### src/rtl/lsu_pkg.sv
// Shared definitions for the load/store unit: store-size and load funct3
// codes, FSM state type, and helpers for access width and alignment.
package lsu_pkg;

    localparam logic [1:0] SZ_B    = 2'b00;
    localparam logic [1:0] SZ_H    = 2'b01;
    localparam logic [1:0] SZ_W    = 2'b10;
    localparam logic [1:0] SZ_LOAD = 2'b11;

    localparam logic [2:0] F3_LB   = 3'b000;
    localparam logic [2:0] F3_LH   = 3'b001;
    localparam logic [2:0] F3_LW   = 3'b010;
    localparam logic [2:0] F3_LBU  = 3'b100;
    localparam logic [2:0] F3_LHU  = 3'b101;

    typedef enum logic [1:0] {
        ST_IDLE,
        ST_REQ,
        ST_WAIT_R,
        ST_DONE
    } lsu_state_t;

    // Loads take their width from funct3[1:0]; the unused codes
    // 011/110/111 fall into the word case.
    function automatic logic [1:0] access_width(
        input logic [1:0] size,
        input logic [2:0] f3
    );
        logic [1:0] w;
        if (size != SZ_LOAD) begin
            w = size;
        end else if (f3[1]) begin
            w = SZ_W;
        end else begin
            w = f3[1:0];
        end
        return w;
    endfunction

    function automatic logic is_aligned(
        input logic [1:0] width,
        input logic [1:0] lo
    );
        logic ok;
        case (width)
            SZ_B:    ok = 1'b1;
            SZ_H:    ok = ~lo[0];
            default: ok = (lo == 2'b00);
        endcase
        return ok;
    endfunction

endpackage

### src/rtl/lsu_load_format.sv
// Load result formatter: picks the byte/halfword lane from a bus word and
// sign- or zero-extends it. Ports: i_rdata, i_addr_lo, i_funct3 -> o_data.
module lsu_load_format
    import lsu_pkg::*;
#(
    parameter int XLEN = 32
) (
    input  logic [XLEN-1:0] i_rdata,
    input  logic [1:0]      i_addr_lo,
    input  logic [2:0]      i_funct3,
    output logic [XLEN-1:0] o_data
);

    logic [7:0]  w_byte;
    logic [15:0] w_half;

    always_comb begin
        w_byte = i_rdata[7:0];
        case (i_addr_lo)
            2'd1:    w_byte = i_rdata[15:8];
            2'd2:    w_byte = i_rdata[23:16];
            2'd3:    w_byte = i_rdata[31:24];
            default: w_byte = i_rdata[7:0];
        endcase
        w_half = i_addr_lo[1] ? i_rdata[31:16] : i_rdata[15:0];
    end

    always_comb begin
        o_data = i_rdata;
        case (i_funct3)
            F3_LB:   o_data = {{(XLEN-8){w_byte[7]}}, w_byte};
            F3_LH:   o_data = {{(XLEN-16){w_half[15]}}, w_half};
            F3_LBU:  o_data = {{(XLEN-8){1'b0}}, w_byte};
            F3_LHU:  o_data = {{(XLEN-16){1'b0}}, w_half};
            default: o_data = i_rdata;
        endcase
    end

endmodule

### src/rtl/lsu_mem_responder.sv
// Load/store unit: one handshaked bus transaction per memory instruction,
// stalling the core until done; returns formatted load data.
// Ports: core side (memory_en, store_size, funct3, addr, store_data ->
// stall, load_data, load_valid, misaligned, bus_err); bus side (mem_req,
// mem_we, mem_addr, mem_wdata, mem_wstrb <- mem_ready, mem_rdata, mem_rvalid).
module lsu_mem_responder
    import lsu_pkg::*;
#(
    parameter int XLEN           = 32,
    parameter int TIMEOUT_CYCLES = 255
) (
    input  logic            CLK,
    input  logic            RST,
    input  logic            memory_en,
    input  logic [1:0]      store_size,
    input  logic [2:0]      funct3,
    input  logic [XLEN-1:0] addr,
    input  logic [XLEN-1:0] store_data,
    output logic            stall,
    output logic [XLEN-1:0] load_data,
    output logic            load_valid,
    output logic            misaligned,
    output logic            bus_err,
    output logic            mem_req,
    output logic            mem_we,
    output logic [XLEN-1:0] mem_addr,
    output logic [XLEN-1:0] mem_wdata,
    output logic [3:0]      mem_wstrb,
    input  logic            mem_ready,
    input  logic [XLEN-1:0] mem_rdata,
    input  logic            mem_rvalid
);

    localparam int CW = $clog2(TIMEOUT_CYCLES + 1);
    localparam logic [CW-1:0] CNT_LAST = CW'(TIMEOUT_CYCLES - 1);

    lsu_state_t      r_state;
    lsu_state_t      w_next;
    logic [CW-1:0]   r_cnt;
    logic            r_is_load;
    logic [XLEN-1:0] r_addr;
    logic [XLEN-1:0] r_wdata;
    logic [3:0]      r_wstrb;
    logic [2:0]      r_funct3;
    logic            r_err;
    logic [XLEN-1:0] r_load_data;

    logic            w_is_load;
    logic [1:0]      w_width;
    logic            w_aligned;
    logic            w_accept;
    logic            w_cnt_last;
    logic            w_timeout_hit;
    logic            w_rvalid_take;
    logic [XLEN-1:0] w_wdata;
    logic [3:0]      w_wstrb;
    logic [XLEN-1:0] w_fmt;
    logic            w_idle;
    logic            w_req;
    logic            w_wait;
    logic            w_done;

    assign w_is_load  = (store_size == SZ_LOAD);
    assign w_width    = access_width(store_size, funct3);
    assign w_aligned  = is_aligned(w_width, addr[1:0]);
    assign w_idle     = (r_state == ST_IDLE);
    assign w_req      = (r_state == ST_REQ);
    assign w_wait     = (r_state == ST_WAIT_R);
    assign w_done     = (r_state == ST_DONE);
    assign w_accept   = w_idle & memory_en & w_aligned;
    assign w_cnt_last = (r_cnt == CNT_LAST);

    // Store lane replication; loads carry no write data or strobes.
    always_comb begin
        w_wdata = '0;
        w_wstrb = 4'b0000;
        if (!w_is_load) begin
            case (store_size)
                SZ_B: begin
                    w_wdata = {4{store_data[7:0]}};
                    w_wstrb = 4'b0001 << addr[1:0];
                end
                SZ_H: begin
                    w_wdata = {2{store_data[15:0]}};
                    w_wstrb = 4'b0011 << {addr[1], 1'b0};
                end
                default: begin
                    w_wdata = store_data;
                    w_wstrb = 4'b1111;
                end
            endcase
        end
    end

    // A completed handshake in the last allowed cycle still counts; a load
    // whose request is only accepted then has no time left for data.
    always_comb begin
        w_next        = r_state;
        w_timeout_hit = 1'b0;
        w_rvalid_take = 1'b0;
        unique case (r_state)
            ST_IDLE: begin
                if (w_accept) w_next = ST_REQ;
            end
            ST_REQ: begin
                if (mem_ready && !r_is_load) begin
                    w_next = ST_DONE;
                end else if (w_cnt_last) begin
                    w_next        = ST_DONE;
                    w_timeout_hit = 1'b1;
                end else if (mem_ready) begin
                    w_next = ST_WAIT_R;
                end
            end
            ST_WAIT_R: begin
                if (mem_rvalid) begin
                    w_next        = ST_DONE;
                    w_rvalid_take = 1'b1;
                end else if (w_cnt_last) begin
                    w_next        = ST_DONE;
                    w_timeout_hit = 1'b1;
                end
            end
            ST_DONE: begin
                w_next = ST_IDLE;
            end
            default: begin
                w_next = ST_IDLE;
            end
        endcase
    end

    lsu_load_format #(
        .XLEN(XLEN)
    ) u_fmt (
        .i_rdata   (mem_rdata),
        .i_addr_lo (r_addr[1:0]),
        .i_funct3  (r_funct3),
        .o_data    (w_fmt)
    );

    always_ff @(posedge CLK) begin
        if (RST) begin
            r_state     <= ST_IDLE;
            r_cnt       <= '0;
            r_is_load   <= 1'b0;
            r_addr      <= '0;
            r_wdata     <= '0;
            r_wstrb     <= 4'b0000;
            r_funct3    <= 3'b000;
            r_err       <= 1'b0;
            r_load_data <= '0;
        end else begin
            r_state <= w_next;
            if (w_req || w_wait) begin
                r_cnt <= r_cnt + 1'b1;
            end else begin
                r_cnt <= '0;
            end
            if (w_accept) begin
                r_is_load <= w_is_load;
                r_addr    <= addr;
                r_wdata   <= w_wdata;
                r_wstrb   <= w_wstrb;
                r_funct3  <= funct3;
                r_err     <= 1'b0;
            end
            if (w_timeout_hit) r_err <= 1'b1;
            if (w_rvalid_take) r_load_data <= w_fmt;
        end
    end

    assign stall      = w_accept | w_req | w_wait;
    assign misaligned = w_idle & memory_en & ~w_aligned;
    assign mem_req    = w_req;
    assign mem_we     = w_req & ~r_is_load;
    assign mem_addr   = w_req ? {r_addr[XLEN-1:2], 2'b00} : '0;
    assign mem_wdata  = w_req ? r_wdata : '0;
    assign mem_wstrb  = w_req ? r_wstrb : 4'b0000;
    assign load_valid = w_done & r_is_load & ~r_err;
    assign bus_err    = w_done & r_err;
    assign load_data  = r_load_data;

endmodule

### config.mk
export PLATFORM = ihp-sg13g2
export DESIGN_NAME = lsu_mem_responder
export DESIGN_NICKNAME = d
export VERILOG_FILES = /design/src/rtl/lsu_pkg.sv /design/src/rtl/lsu_load_format.sv /design/src/rtl/lsu_mem_responder.sv
export SDC_FILE = /design/constraint.sdc
export NUM_CORES = 1
export LEC_CHECK = 0
export ABC_AREA = 1
export BUFFER_PORTS_ARGS = -buffer_cell sg13g2_buf_2
export CAP_MARGIN = 0
export CORE_UTILIZATION = 52
export CTS_CLUSTER_DIAMETER = 120
export DETAILED_ROUTE_END_ITERATION = 6
export MAX_ROUTING_LAYER = Metal4
export PLACE_DENSITY = 0.82
export REMOVE_ABC_BUFFERS = 1
export SYNTH_ARGS = -nofsm -noshare
export SYNTH_HDL_FRONTEND = slang
export SYNTH_SLANG_ARGS = --single-unit
### constraint.sdc
create_clock -name CLK -period 1.2 [get_ports CLK]
set_input_delay 0.06 -clock CLK [delete_from_list [all_inputs] [get_ports CLK]]
set_output_delay 0.06 -clock CLK [all_outputs]
set_load 0.02 [all_outputs]
# [Word level (Yosys, flattened, before mapping)]
# Index checks and enable logic that the tools add are counted.
[word_totals] register_bits=115 output_inout_bits=106 word_cells=82
[op_classes] add_sub_neg=1 n_eq_ne=17 shift=2 mux=28 n_bitwise=14 n_reduce_logical=11
[ops] operator="$pmux W32 S4" n=1
[ops] operator="$mux W32" n=3
[ops] operator="$pmux W32 S2" n=1
[ops] operator="$pmux W8 S3" n=1
[ops] operator="$mux W16" n=1
[ops] operator="$mux W2" n=8
[ops] operator="$eq A2 B2 Y1 const B" n=5
[ops] operator="$add A8 B1 Y8 const B" n=1
[ops] operator="$eq A2 B1 Y1 const B" n=4
[ops] operator="$eq A8 B8 Y1 const B" n=1
[ops] operator="$logic_not A2 Y1" n=4
[ops] operator="$mux W4" n=2
[ops] operator="$pmux W2 S4" n=1
[ops] operator="$pmux W4 S2" n=1
[ops] operator="$and A1 B1 Y1" n=7
[ops] operator="$mux W1" n=7
[ops] operator="$eq A3 B3 Y1 const B" n=2
[ops] operator="$not A1 Y1" n=5
[ops] operator="$ne A2 B2 Y1 const B" n=2
[ops] operator="$ne A4 B3 Y1 const B" n=1
[ops] operator="$pmux W1 S2" n=2
[ops] operator="$shl A1 B2 Y4 const A" n=1
[ops] operator="$shl A2 B2 Y4 const A" n=1
[ops] operator="$eq A3 B1 Y1 const B" n=1
[ops] operator="other kinds (9)" n=10

# [Depth between registers and ports, before layout]
# Gate-level depths: netlist of the first run.
[depth] ltp_word=7 ltp_mapped=12 mapped_depth_nobuf=11

# [Cells and area by module]
# From an unflattened synthesis of the first run, not the netlist that was laid out.
[hier_totals] cells_unflattened=779 hier_area_um2=11299.3
[by_module_without_submodules] module="lsu_mem_responder" n_inst=1 cells_each=644 area_per_inst_um2=10127.2 seq_area_each_um2=5633.7
[by_module_without_submodules] module="lsu_load_format" n_inst=1 cells_each=135 area_per_inst_um2=1172.1 seq_area_each_um2=0.0

# [Worst setup path after synthesis of the first run]
# Ideal clock, no wire load.
[synth_path] path_kind="flip-flop to output port" from="reg r_state[0]" to="out mem_addr[10]" t_arrival_ns=1.021 required_ns=1.140 path_slack_ns=0.119 path_stages_with_launch=7 path_buffers=2 path_cell_list="dfrbpq_1 -> inv_1 -> nor2_1 -> inv_1 -> buf_1 -> buf_1 -> nor2_1"
[synth_via] elab_chain_len=2
[synth_lines] item="start, declared" line="lsu_mem_responder.sv:37" rtl="lsu_state_t r_state;"
[synth_lines] item="start signal, assigned" line="lsu_mem_responder.sv:154" rtl="r_state <= w_next;"
[synth_lines] item="$eq A2 B1 Y1" line="lsu_mem_responder.sv:67" rtl="assign w_req = (r_state == ST_REQ);"
[synth_lines] item="net mem_req" line="lsu_mem_responder.sv:24" rtl="output logic mem_req,"
[synth_lines] item="$mux W32" line="lsu_mem_responder.sv:177" rtl="assign mem_addr = w_req ? {r_addr[XLEN-1:2], 2'b00} : '0;"
[synth_lines] item="end, declared" line="lsu_mem_responder.sv:26" rtl="output logic [XLEN-1:0] mem_addr,"
# The timed path passes the listed nets, and every way through them passes these cells.

# [Worst setup path after layout of the first run]
[layout_path] from="in addr[0]" to="reg r_wdata[24]"
[layout_via] elab_chain_len=3 elab_cells_between_ends=4 cone_classes="1 x mux; 2 x bitwise; 1 x reduce/logical"
[layout_lines] item="start, declared" line="lsu_mem_responder.sv:17" rtl="input logic [XLEN-1:0] addr,"
[layout_lines] item="$logic_not A2 Y1 or $not A1 Y1 (tied branches)" line="lsu_pkg.sv:48, lsu_pkg.sv:47"
[layout_lines] item="$pmux W1 S2 (*)" line="lsu_pkg.sv:45" rtl="case (width)"
[layout_lines] item="$and A1 B1 Y1 (*)" line="lsu_mem_responder.sv:70" rtl="assign w_accept = w_idle & memory_en & w_aligned;"
[layout_lines] item="end signal, assigned" line="lsu_mem_responder.sv:163" rtl="r_wdata <= w_wdata;"
[layout_lines] item="end, declared" line="lsu_mem_responder.sv:42" rtl="logic [XLEN-1:0] r_wdata;"
# Every way passes the cells marked *; elsewhere a longest branch is shown, timed or not.
# A chain may end at the register's enable or synchronous reset.

==> impl_metrics.env, run 1 <==
export IMPL_wl_per_cell_um=34.2
export IMPL_yosys_top_cells_count="120 x a21oi_1, 118 x o21ai_1, 115 x dfrbpq_1, 65 x inv_1, 65 x nor2_1"
export IMPL_clock_latency_ps=370
export IMPL_r2r_slack_ps=-130
export IMPL_crit_fanout=7
export IMPL_crit_end="r_wdata[24]"
export IMPL_max_slew_margin_pct=87.9
export IMPL_area_growth_pct=68.0
export IMPL_min_path_type="in2reg"
export IMPL_initial_utilization_pct=52.7
export IMPL_taps=0
export IMPL_dp_slack_ps=-2.63
export IMPL_first_iter_violations=1161
export IMPL_yosysTopAreaCellShare_pct=51.5
export IMPL_placed_area_um2=14000
export IMPL_synth_most_common_cell="a21oi_1"
export IMPL_die_width_um=180
export IMPL_max_freq_mhz=749
export IMPL_grt_pass1_vias=7228
export IMPL_cts_buffers=49
export IMPL_ant_nets=0
export IMPL_synth_top_area_cell="dfrbpq_1"
export IMPL_synth_top_flop_cell="dfrbpq_1"
export IMPL_worst_clock_skew_ps=15.5
export IMPL_rsz0062_at_grt="true"
export IMPL_yosysWarnings=1
export IMPL_violations="max-fanout violations, negative setup slack"
export IMPL_leakagePower_uw=0.378
export IMPL_critical_path_cell_chain="dlygate4sd3_1 > buf_2 > inv_1 > nand2_2 > nand2_2 > nand2_2 > buf_2 > buf_4 > nor2_2 > buf_4 > nand2b_1 > a21oi_1"
export IMPL_coreArea_um2=20800
export IMPL_worstReg2RegStart="r_state[0]"
export IMPL_track_usage_pct=19.6
export IMPL_portBuffers=209
export IMPL_cp_end_kind="flop"
export IMPL_startpoint_type="input pin"
export IMPL_r2r_end="r_wdata[24]"
export IMPL_status="finished with violations"
export IMPL_finalSetupViolCount=103
export IMPL_place_congestion=0.733
export IMPL_syn_mean_instance_area_um2=15.1
export IMPL_hpwl_um=21100
export IMPL_cts_root_buf="buf_8"
export IMPL_clkTransAtPathRegs_ps=30
export IMPL_synth_seq_cells=115
export IMPL_ctsLongestPathBuffers=3
export IMPL_stdcell_count=1262
export IMPL_cp_arrival_ps=1550
export IMPL_antenna_found_initial=0
export IMPL_diodes=0
export IMPL_p_per_area_nw_per_um2=930
export IMPL_final_hold_viol_count=0
export IMPL_reg2regPathDepth=10
export IMPL_grt_ovfl_total=0
export IMPL_chipHeight_um=180
export IMPL_dr_pass1_iters=5
export IMPL_placed_cells=1088
export IMPL_period_minus_slack_ps=1340
export IMPL_wl_um=43100
export IMPL_via_per_inst=6.61
export IMPL_crit_top_cell="nand2_2"
export IMPL_setup_ws_ps=-135
export IMPL_cts_sinks=115
export IMPL_cp_data_required_time_ps=1420
export IMPL_h_tree_depth=5
export IMPL_grt_max_degree=17
export IMPL_critPathMaxStageDelay_ps=400
export IMPL_io_pins=212
export IMPL_num_rows=38
export IMPL_drc=0
export IMPL_cts_tree="done"
export IMPL_drive_above_1_share_pct=32.6
export IMPL_path_class="in2reg"
export IMPL_drv_fanout=1
export IMPL_yosysUniqueCellTypes=27
export IMPL_synthTopCellsByArea="dfrbpq_1 51%, a21oi_1 9.9%, o21ai_1 9.8%, nor2_1 4.3%, nor2b_1 4.0%"
export IMPL_startpoint="addr[0]"
export IMPL_cap_violations=0
export IMPL_power_total_uw=17100
export IMPL_worst_pin_slew_ps=304
export IMPL_dieArea_um2=32400
export IMPL_nets=1357
export IMPL_maxSlewViolCount=0
export IMPL_syn_inst=725
export IMPL_grt_pass1_wl_um=52900
export IMPL_synth_area_um2=10900
export IMPL_fin_area_um2=18400
export IMPL_peakVddDrop_v=0.0170
export IMPL_vias=8340
export IMPL_crit_slowest_cell="dlygate4sd3_1"
export IMPL_yosysSeqAreaShare_pct=51.5
export IMPL_fin_crit_sh_pct=111
## repair_timing
item	4_1_cts	5_1_grt
endpoints found under the setup margin	69	151
endpoints found under the hold margin	87	0
pin swaps	3	7
resized for setup	59	113
setup buffers	10	11
hold buffers	92	0
## critical path: cells and delay by family
kind                   cells  cell delay [ps]
AO/OA/AOI/OAI              1              130
AND/OR/NAND/NOR            5              410
buffers and inverters      6              960
## where the power goes
part / switching, uW / total (uW) / internal (uW)
clock network: 1800 / 5790 / 3980
logic: 2550 / 4850 / 2300
registers: 306 / 6460 / 6160
## flip-flops by register name (all words and copies together) (netlist names)
signal     flops
r_cnt          8
r_err          1
r_funct3       3
r_wdata       32
r_is_load      1
r_wstrb        4
r_addr        32
r_state        2
load_data     32
## worst min-delay path by stage
stage	from	to	slack [ps]	depth (start not counted)
global placement	addr[23]	r_addr[23]	260	3
CTS	store_size[0]	r_wstrb[3]	10	4
detailed placement	addr[10]	r_addr[10]	270	3
finish	store_data[27]	r_wdata[27]	50	4
floorplan	RST	r_err	110	1
global route	RST	r_wdata[22]	40	4
## routing by layer
metal / global-route usage (%) / wire, um / vias to the layer above / part of all wire [%]
Metal5: - / 0 / - / 0
Metal4: 1.64 / 6390 / 0 / 15
Metal3: 18.4 / 15000 / 847 / 35
Metal2: 39.2 / 21700 / 4013 / 50
Metal1: - / - / 3480 / -
## per-stage QoR
stage / hold WS [ps] / util [%] / setup TNS, ps
2_1_floorplan: 113 / - / -68050
3_3_place_gp: 264 / 67.2 / 0
3_5_place_dp: 267 / 67.3 / -2.63
4_1_cts: 11.2 / 84.0 / -5.76
5_1_grt: 39.4 / 88.6 / -9990
6_report: 54.7 / 88.6 / -4340
## cell usage in the layout (no fill, tap or decap)
cell and n:
nor3_1 15, and2_1 5, inv_2 2, a21oi_2 12, nor2_1 33, dlygate4sd3_1 92, buf_4 7, buf_16 27
and4_1 1, o21ai_1 118, nor3_2 1, dfrbpq_2 3, nor2_2 37, nand3_1 7, a21o_1 1, tielo 2
a22oi_1 20, tiehi 115, nand2_2 7, buf_2 208, nand2b_1 7, dfrbpq_1 112, inv_1 75, buf_8 72
a221oi_1 6, nor2b_1 18, inv_4 5, nand2_1 46, buf_1 58, nor2b_2 30, a21oi_1 119, and3_1 1
## cell families (layout without fill, tap and decap cells)
kind of cell	count (synthesis)	in the layout	synth area share (%)
AO/OA/AOI/OAI	276	276	24.1
buffers and inverters	124	546	8.69
flip-flops	115	115	51.5
other	2	117	0.133
AND/OR/NAND/NOR	208	208	15.6
## cell type report
| cell class | instances | area (um2) |
|---|---|---|
| inverters | 69 | 406 |
| repair buffers | 415 | 5330 |
| tie cells | 117 | 849 |
| flip-flops and latches | 115 | 5640 |
| fillers | 527 | 2360 |
| clock buffers | 49 | 1500 |
| multi-input cells | 484 | 4590 |
| clock inverters | 13 | 70.8 |
Note: power is estimated with default switching activity, not from simulation.
==> run 2, diff against run 1 <==
Settings changed: MAX_ROUTING_LAYER Metal4 to unset.
==> run 2 against run 1 <==
Compared with the run above:
- maximum frequency grew 0.35%
- sequential share of layout area stayed put
- wire length shrank 0.31%
- critical endpoint is now r_addr[16]
- critical path depth stayed put
- the run still ends with max-fanout violations, negative setup slack unresolved
==> impl_metrics.env, run 2 (synthesis gave the netlist of run 1 again) <==
export IMPL_grt_ovfl_total=0
export IMPL_dr_pass1_iters=5
export IMPL_placed_area_um2=14000
export IMPL_place_congestion=0.584
export IMPL_portBuffers=209
export IMPL_dieArea_um2=32400
export IMPL_leakagePower_uw=0.378
export IMPL_final_cell_mix="208 x buf_2, 119 x a21oi_1, 118 x o21ai_1"
export IMPL_worst_pin_slew_ps=306
export IMPL_startpoint_type="input pin"
export IMPL_switchingPower_uw=4660
export IMPL_drv_fanout=1
export IMPL_intPower_uw=12400
export IMPL_max_slew_margin_pct=87.8
export IMPL_wl_um=43000
export IMPL_cp_arrival_ps=1550
export IMPL_power_total_uw=17100
export IMPL_vias=8195
export IMPL_p_per_area_nw_per_um2=930
export IMPL_drc=0
export IMPL_pwr_share_seq_pct=37.8
export IMPL_crit_fanout=8
export IMPL_clkPwrFrac_pct=34.0
export IMPL_initial_utilization_pct=52.7
export IMPL_ctsLongestPathBuffers=3
export IMPL_grt_pass1_wl_um=52800
export IMPL_die_width_um=180
export IMPL_utilization_pct=88.6
export IMPL_period_minus_slack_ps=1330
export IMPL_taps=0
export IMPL_antenna_found_initial=0
export IMPL_pwr_share_comb_pct=28.3
export IMPL_regArea_um2=5640
export IMPL_maxSlewViolCount=0
export IMPL_grt_max_degree=17
export IMPL_chipHeight_um=180
export IMPL_fillCellCount=527
export IMPL_io_pins=212
export IMPL_num_rows=38
export IMPL_drive_above_1_share_pct=32.6
export IMPL_fin_area_um2=18400
export IMPL_mostFrequentLayoutCell="buf_2"
export IMPL_hpwl_um=21100
export IMPL_cp_data_required_time_ps=1420
export IMPL_cts_tree="done"
export IMPL_rsz0062_at_grt="true"
export IMPL_cp_end_kind="flop"
export IMPL_netSwitchingFraction_pct=27.2
export IMPL_cts_buffers=49
export IMPL_cts_sinks=115
export IMPL_h_tree_depth=5
export IMPL_violations="max-fanout violations, negative setup slack"
export IMPL_path_class="in2reg"
export IMPL_cts_root_buf="buf_8"
export IMPL_final_hold_viol_count=0
export IMPL_first_iter_violations=1087
export IMPL_nets=1357
export IMPL_max_freq_mhz=751
export IMPL_ant_nets=0
export IMPL_status="finished with violations"
export IMPL_clkTransAtPathRegs_ps=30
export IMPL_via_per_inst=6.49
export IMPL_cap_violations=0
export IMPL_worst_clock_skew_ps=13.9
export IMPL_wl_per_cell_um=34.1
export IMPL_diodes=0
export IMPL_area_growth_pct=68.0
export IMPL_grt_pass1_vias=7156
export IMPL_track_usage_pct=14.1
export IMPL_coreArea_um2=20800
export IMPL_fin_crit_sh_pct=111
export IMPL_peakVddDrop_v=0.0170
export IMPL_multiInputGateArea_um2=4590
export IMPL_dp_slack_ps=-2.63
export IMPL_setup_ws_ps=-131
export IMPL_finalSetupViolCount=95
export IMPL_min_path_type="in2reg"
export IMPL_clock_latency_ps=370
run 2: layer usage:
metal	up-vias	global-route usage, %	wire length [um]
Metal5	-	0.0107	32
Metal1	3478	-	-
Metal3	800	18.4	14900
Metal4	10	1.64	6770
Metal2	3907	39.3	21300
run 2: layout make-up:
| class | instances | area share, % |
|---|---|---|
| inverter | 69 | 2.21 |
| clock inverter | 13 | 0.385 |
| tie | 117 | 4.62 |
| sequential | 115 | 30.7 |
| multi-input combinational | 484 | 25.0 |
| clock buffer | 49 | 8.18 |
| timing repair buffer | 415 | 29.0 |
run 2: critical path, cell delays in order:
cell and delay (ps):
dlygate4sd3_1 360, buf_2 110, nand3_1 120, nand2_2 60, nand2_2 70, nand2_2 60
buf_2 110, buf_4 130, buf_8 90, buf_2 120, o21ai_1 100, a21oi_1 140
run 2: metrics by stage:
stage          setup TNS [ps]  hold slack, ps  std cells
2_1_floorplan          -68050             113        785
3_3_place_gp                0             264       1087
3_5_place_dp            -2.63             267       1088
4_1_cts                 -5.76            11.2       1251
5_1_grt                -10000            35.1       1262
6_report                -3910            59.0       1262
run 2: final timing paths:
check / from / endpoint / slack [ps] / cells after the start
worst min register to register: r_cnt[0] / r_cnt[0] / 290 / 1
worst max-delay path: addr[1] / r_addr[16] / -130 / 12
worst min-delay path: RST / r_wdata[22] / 60 / 4
worst max register to register: r_state[0] / r_addr[16] / -110 / 10
run 2: repair_timing:
item	4_1_cts	5_1_grt
hold buffers	92	0
endpoints found under the hold margin	87	0
setup buffers	10	11
setup endpoints to repair	69	151
gates resized for setup	59	113
pin swaps	3	7
run 2: power groups by stage:
stage                     clock (uW)  sequential (uW)  combinational [uW]
after floorplan                    0             6470                1510
after global routing            5950             6500                5080
after detailed placement           0             6410                2900
final                           5810             6460                4830
after CTS                       5550             6390                3590
after global placement             0             6390                2850
==> run 3, diff against run 2 <==
Settings changed: GPL_ROUTABILITY_DRIVEN set to 0, HOLD_SLACK_MARGIN set to 0.05.
Clock period 1.2 ns to 1.24 ns, I/O delays scaled along.
==> run 3 against run 2 <==
Compared with the run above:
- the run still ends with max-fanout violations, negative setup slack unresolved
- first-iteration DRC count shrank 25%
- non-clock buffer count grew 12
- total power shrank 4.1%
- die area is the same
- via count shrank 0.34%
- sequential power shrank 3.6%
- wire length grew 0.76%
- global-route usage grew 0.75 points
- register-to-register slack gained 80 ps
- critical path type unchanged
- highest routed layer unchanged
==> impl_metrics.env, run 3 (synthesis gave the netlist of run 1 again) <==
export IMPL_status="finished with violations"
export IMPL_violations="max-fanout violations, negative setup slack"
export IMPL_cts_tree="done"
export IMPL_portBuffers=209
export IMPL_dp_slack_ps=57.6
export IMPL_cp_end_kind="flop"
export IMPL_fin_area_um2=18500
export IMPL_utilization_pct=89.0
export IMPL_clkTransAtPathRegs_ps=30
export IMPL_holdPathStages=6
export IMPL_maxSlewViolCount=0
export IMPL_metal3RoutedLength_um=14600
export IMPL_cap_violations=0
export IMPL_peakVddDrop_v=0.0172
export IMPL_vias=8167
export IMPL_antenna_found_initial=0
export IMPL_min_path_type="in2reg"
export IMPL_drc=0
export IMPL_max_slew_margin_pct=84.1
export IMPL_nets=1369
export IMPL_grt_ovfl_total=0
export IMPL_drive_above_1_share_pct=31.9
export IMPL_cts_sinks=115
export IMPL_placed_area_um2=14000
export IMPL_first_iter_violations=810
export IMPL_finalSetupViolCount=71
export IMPL_startpoint_type="input pin"
export IMPL_initial_utilization_pct=52.7
export IMPL_num_rows=38
export IMPL_wl_um=43300
export IMPL_diodes=0
export IMPL_area_growth_pct=68.8
export IMPL_taps=0
export IMPL_coreArea_um2=20800
export IMPL_mostFrequentLayoutCell="buf_2"
export IMPL_grt_max_degree=17
export IMPL_track_usage_pct=14.9
export IMPL_min_from="store_size[1]"
export IMPL_clock_latency_ps=370
export IMPL_via_per_inst=6.41
export IMPL_ant_nets=0
export IMPL_path_class="in2reg"
export IMPL_cp_arrival_ps=1540
export IMPL_chipHeight_um=180
export IMPL_cts_buffers=49
export IMPL_wl_per_cell_um=34.0
export IMPL_rsz0062_at_grt="true"
export IMPL_crit_fanout=8
export IMPL_worstReg2RegStart="r_addr[1]"
export IMPL_drt_metal2_wl_um=21600
export IMPL_power_total_uw=16400
export IMPL_min_to="r_wdata[28]"
export IMPL_metal4_length_um=7030
export IMPL_grt_pass1_vias=7210
export IMPL_worst_pin_slew_ps=400
export IMPL_h_tree_depth=5
export IMPL_drv_fanout=1
export IMPL_die_width_um=180
export IMPL_final_hold_viol_count=0
export IMPL_cts_root_buf="buf_8"
export IMPL_reg2regPathDepth=9
export IMPL_final_cell_mix="204 x buf_2, 118 x o21ai_1, 117 x a21oi_1"
export IMPL_period_minus_slack_ps=1320
export IMPL_ctsLongestPathBuffers=3
export IMPL_worst_clock_skew_ps=11.4
export IMPL_dieArea_um2=32400
export IMPL_cp_data_required_time_ps=1460
export IMPL_leakagePower_uw=0.373
export IMPL_r2r_slack_ps=-30
export IMPL_fin_crit_sh_pct=106
export IMPL_r2r_end="load_data[11]"
export IMPL_max_freq_mhz=759
export IMPL_setup_ws_ps=-77.6
export IMPL_io_pins=212
export IMPL_dr_pass1_iters=5
export IMPL_p_per_area_nw_per_um2=888
export IMPL_grt_pass1_wl_um=54700
export IMPL_hpwl_um=20700
-- run 3: area by class of cell --
cell class	instances	area, um2
flip-flops and latches	115	5630
fillers	525	2280
clock buffers	49	1500
inverters	69	406
tie cells	117	849
multi-input cells	484	4600
clock inverters	13	70.8
repair buffers	427	5410
-- run 3: critical path: stages --
cell           delay, ps
dlygate4sd3_1        360
buf_2                100
nand3_1               60
nand3_1              110
nand2_2               60
nand2_2               70
nand2_2               60
buf_2                 90
buf_4                100
buf_4                120
buf_4                130
o21ai_1               90
a21oi_1              120
-- run 3: through the flow --
stage	hold slack [ps]	cells	TNS [ps]
after CTS	51.9	1266	-725
after detailed placement	268	1088	0
after global placement	266	1088	0
after floorplan	115	785	-60890
final	101	1274	-1920
after global routing	92.3	1274	-8010
-- run 3: metal layers --
layer,part of all wire (%),global-route usage (%),vias up
Metal1,-,-,3501
Metal2,50,42.1,3867
Metal3,34,18.3,782
Metal4,16,2.30,17
Metal5,0.18,0,-
-- run 3: timing repair --
action | 4_1_cts | 5_1_grt
setup endpoints to repair | 69 | 132
pin swaps | 3 | 11
endpoints found under the hold margin | 103 | 0
gates resized for setup | 49 | 107
setup buffers | 15 | 11
hold buffers | 102 | 0
-- run 3: how the worst max path moves through the flow --
stage,depth (start not counted),endpoint,slack [ps],start
finish,13,r_addr[31],-80,funct3[0]
global route,9,mem_addr[6],-140,r_state[0]
CTS,9,mem_wdata[5],-30,r_state[0]
detailed placement,8,r_addr[8],60,r_state[1]
global placement,9,mem_addr[13],90,r_state[0]
floorplan,7,r_wdata[10],-710,r_state[0]
-- run 3: where the power goes --
group          internal (uW)  total (uW)  switching [uW]
combinational           2110        4580            2470
sequential              5950        6230             275
clock                   3850        5600            1740
total                  11900       16400            4490
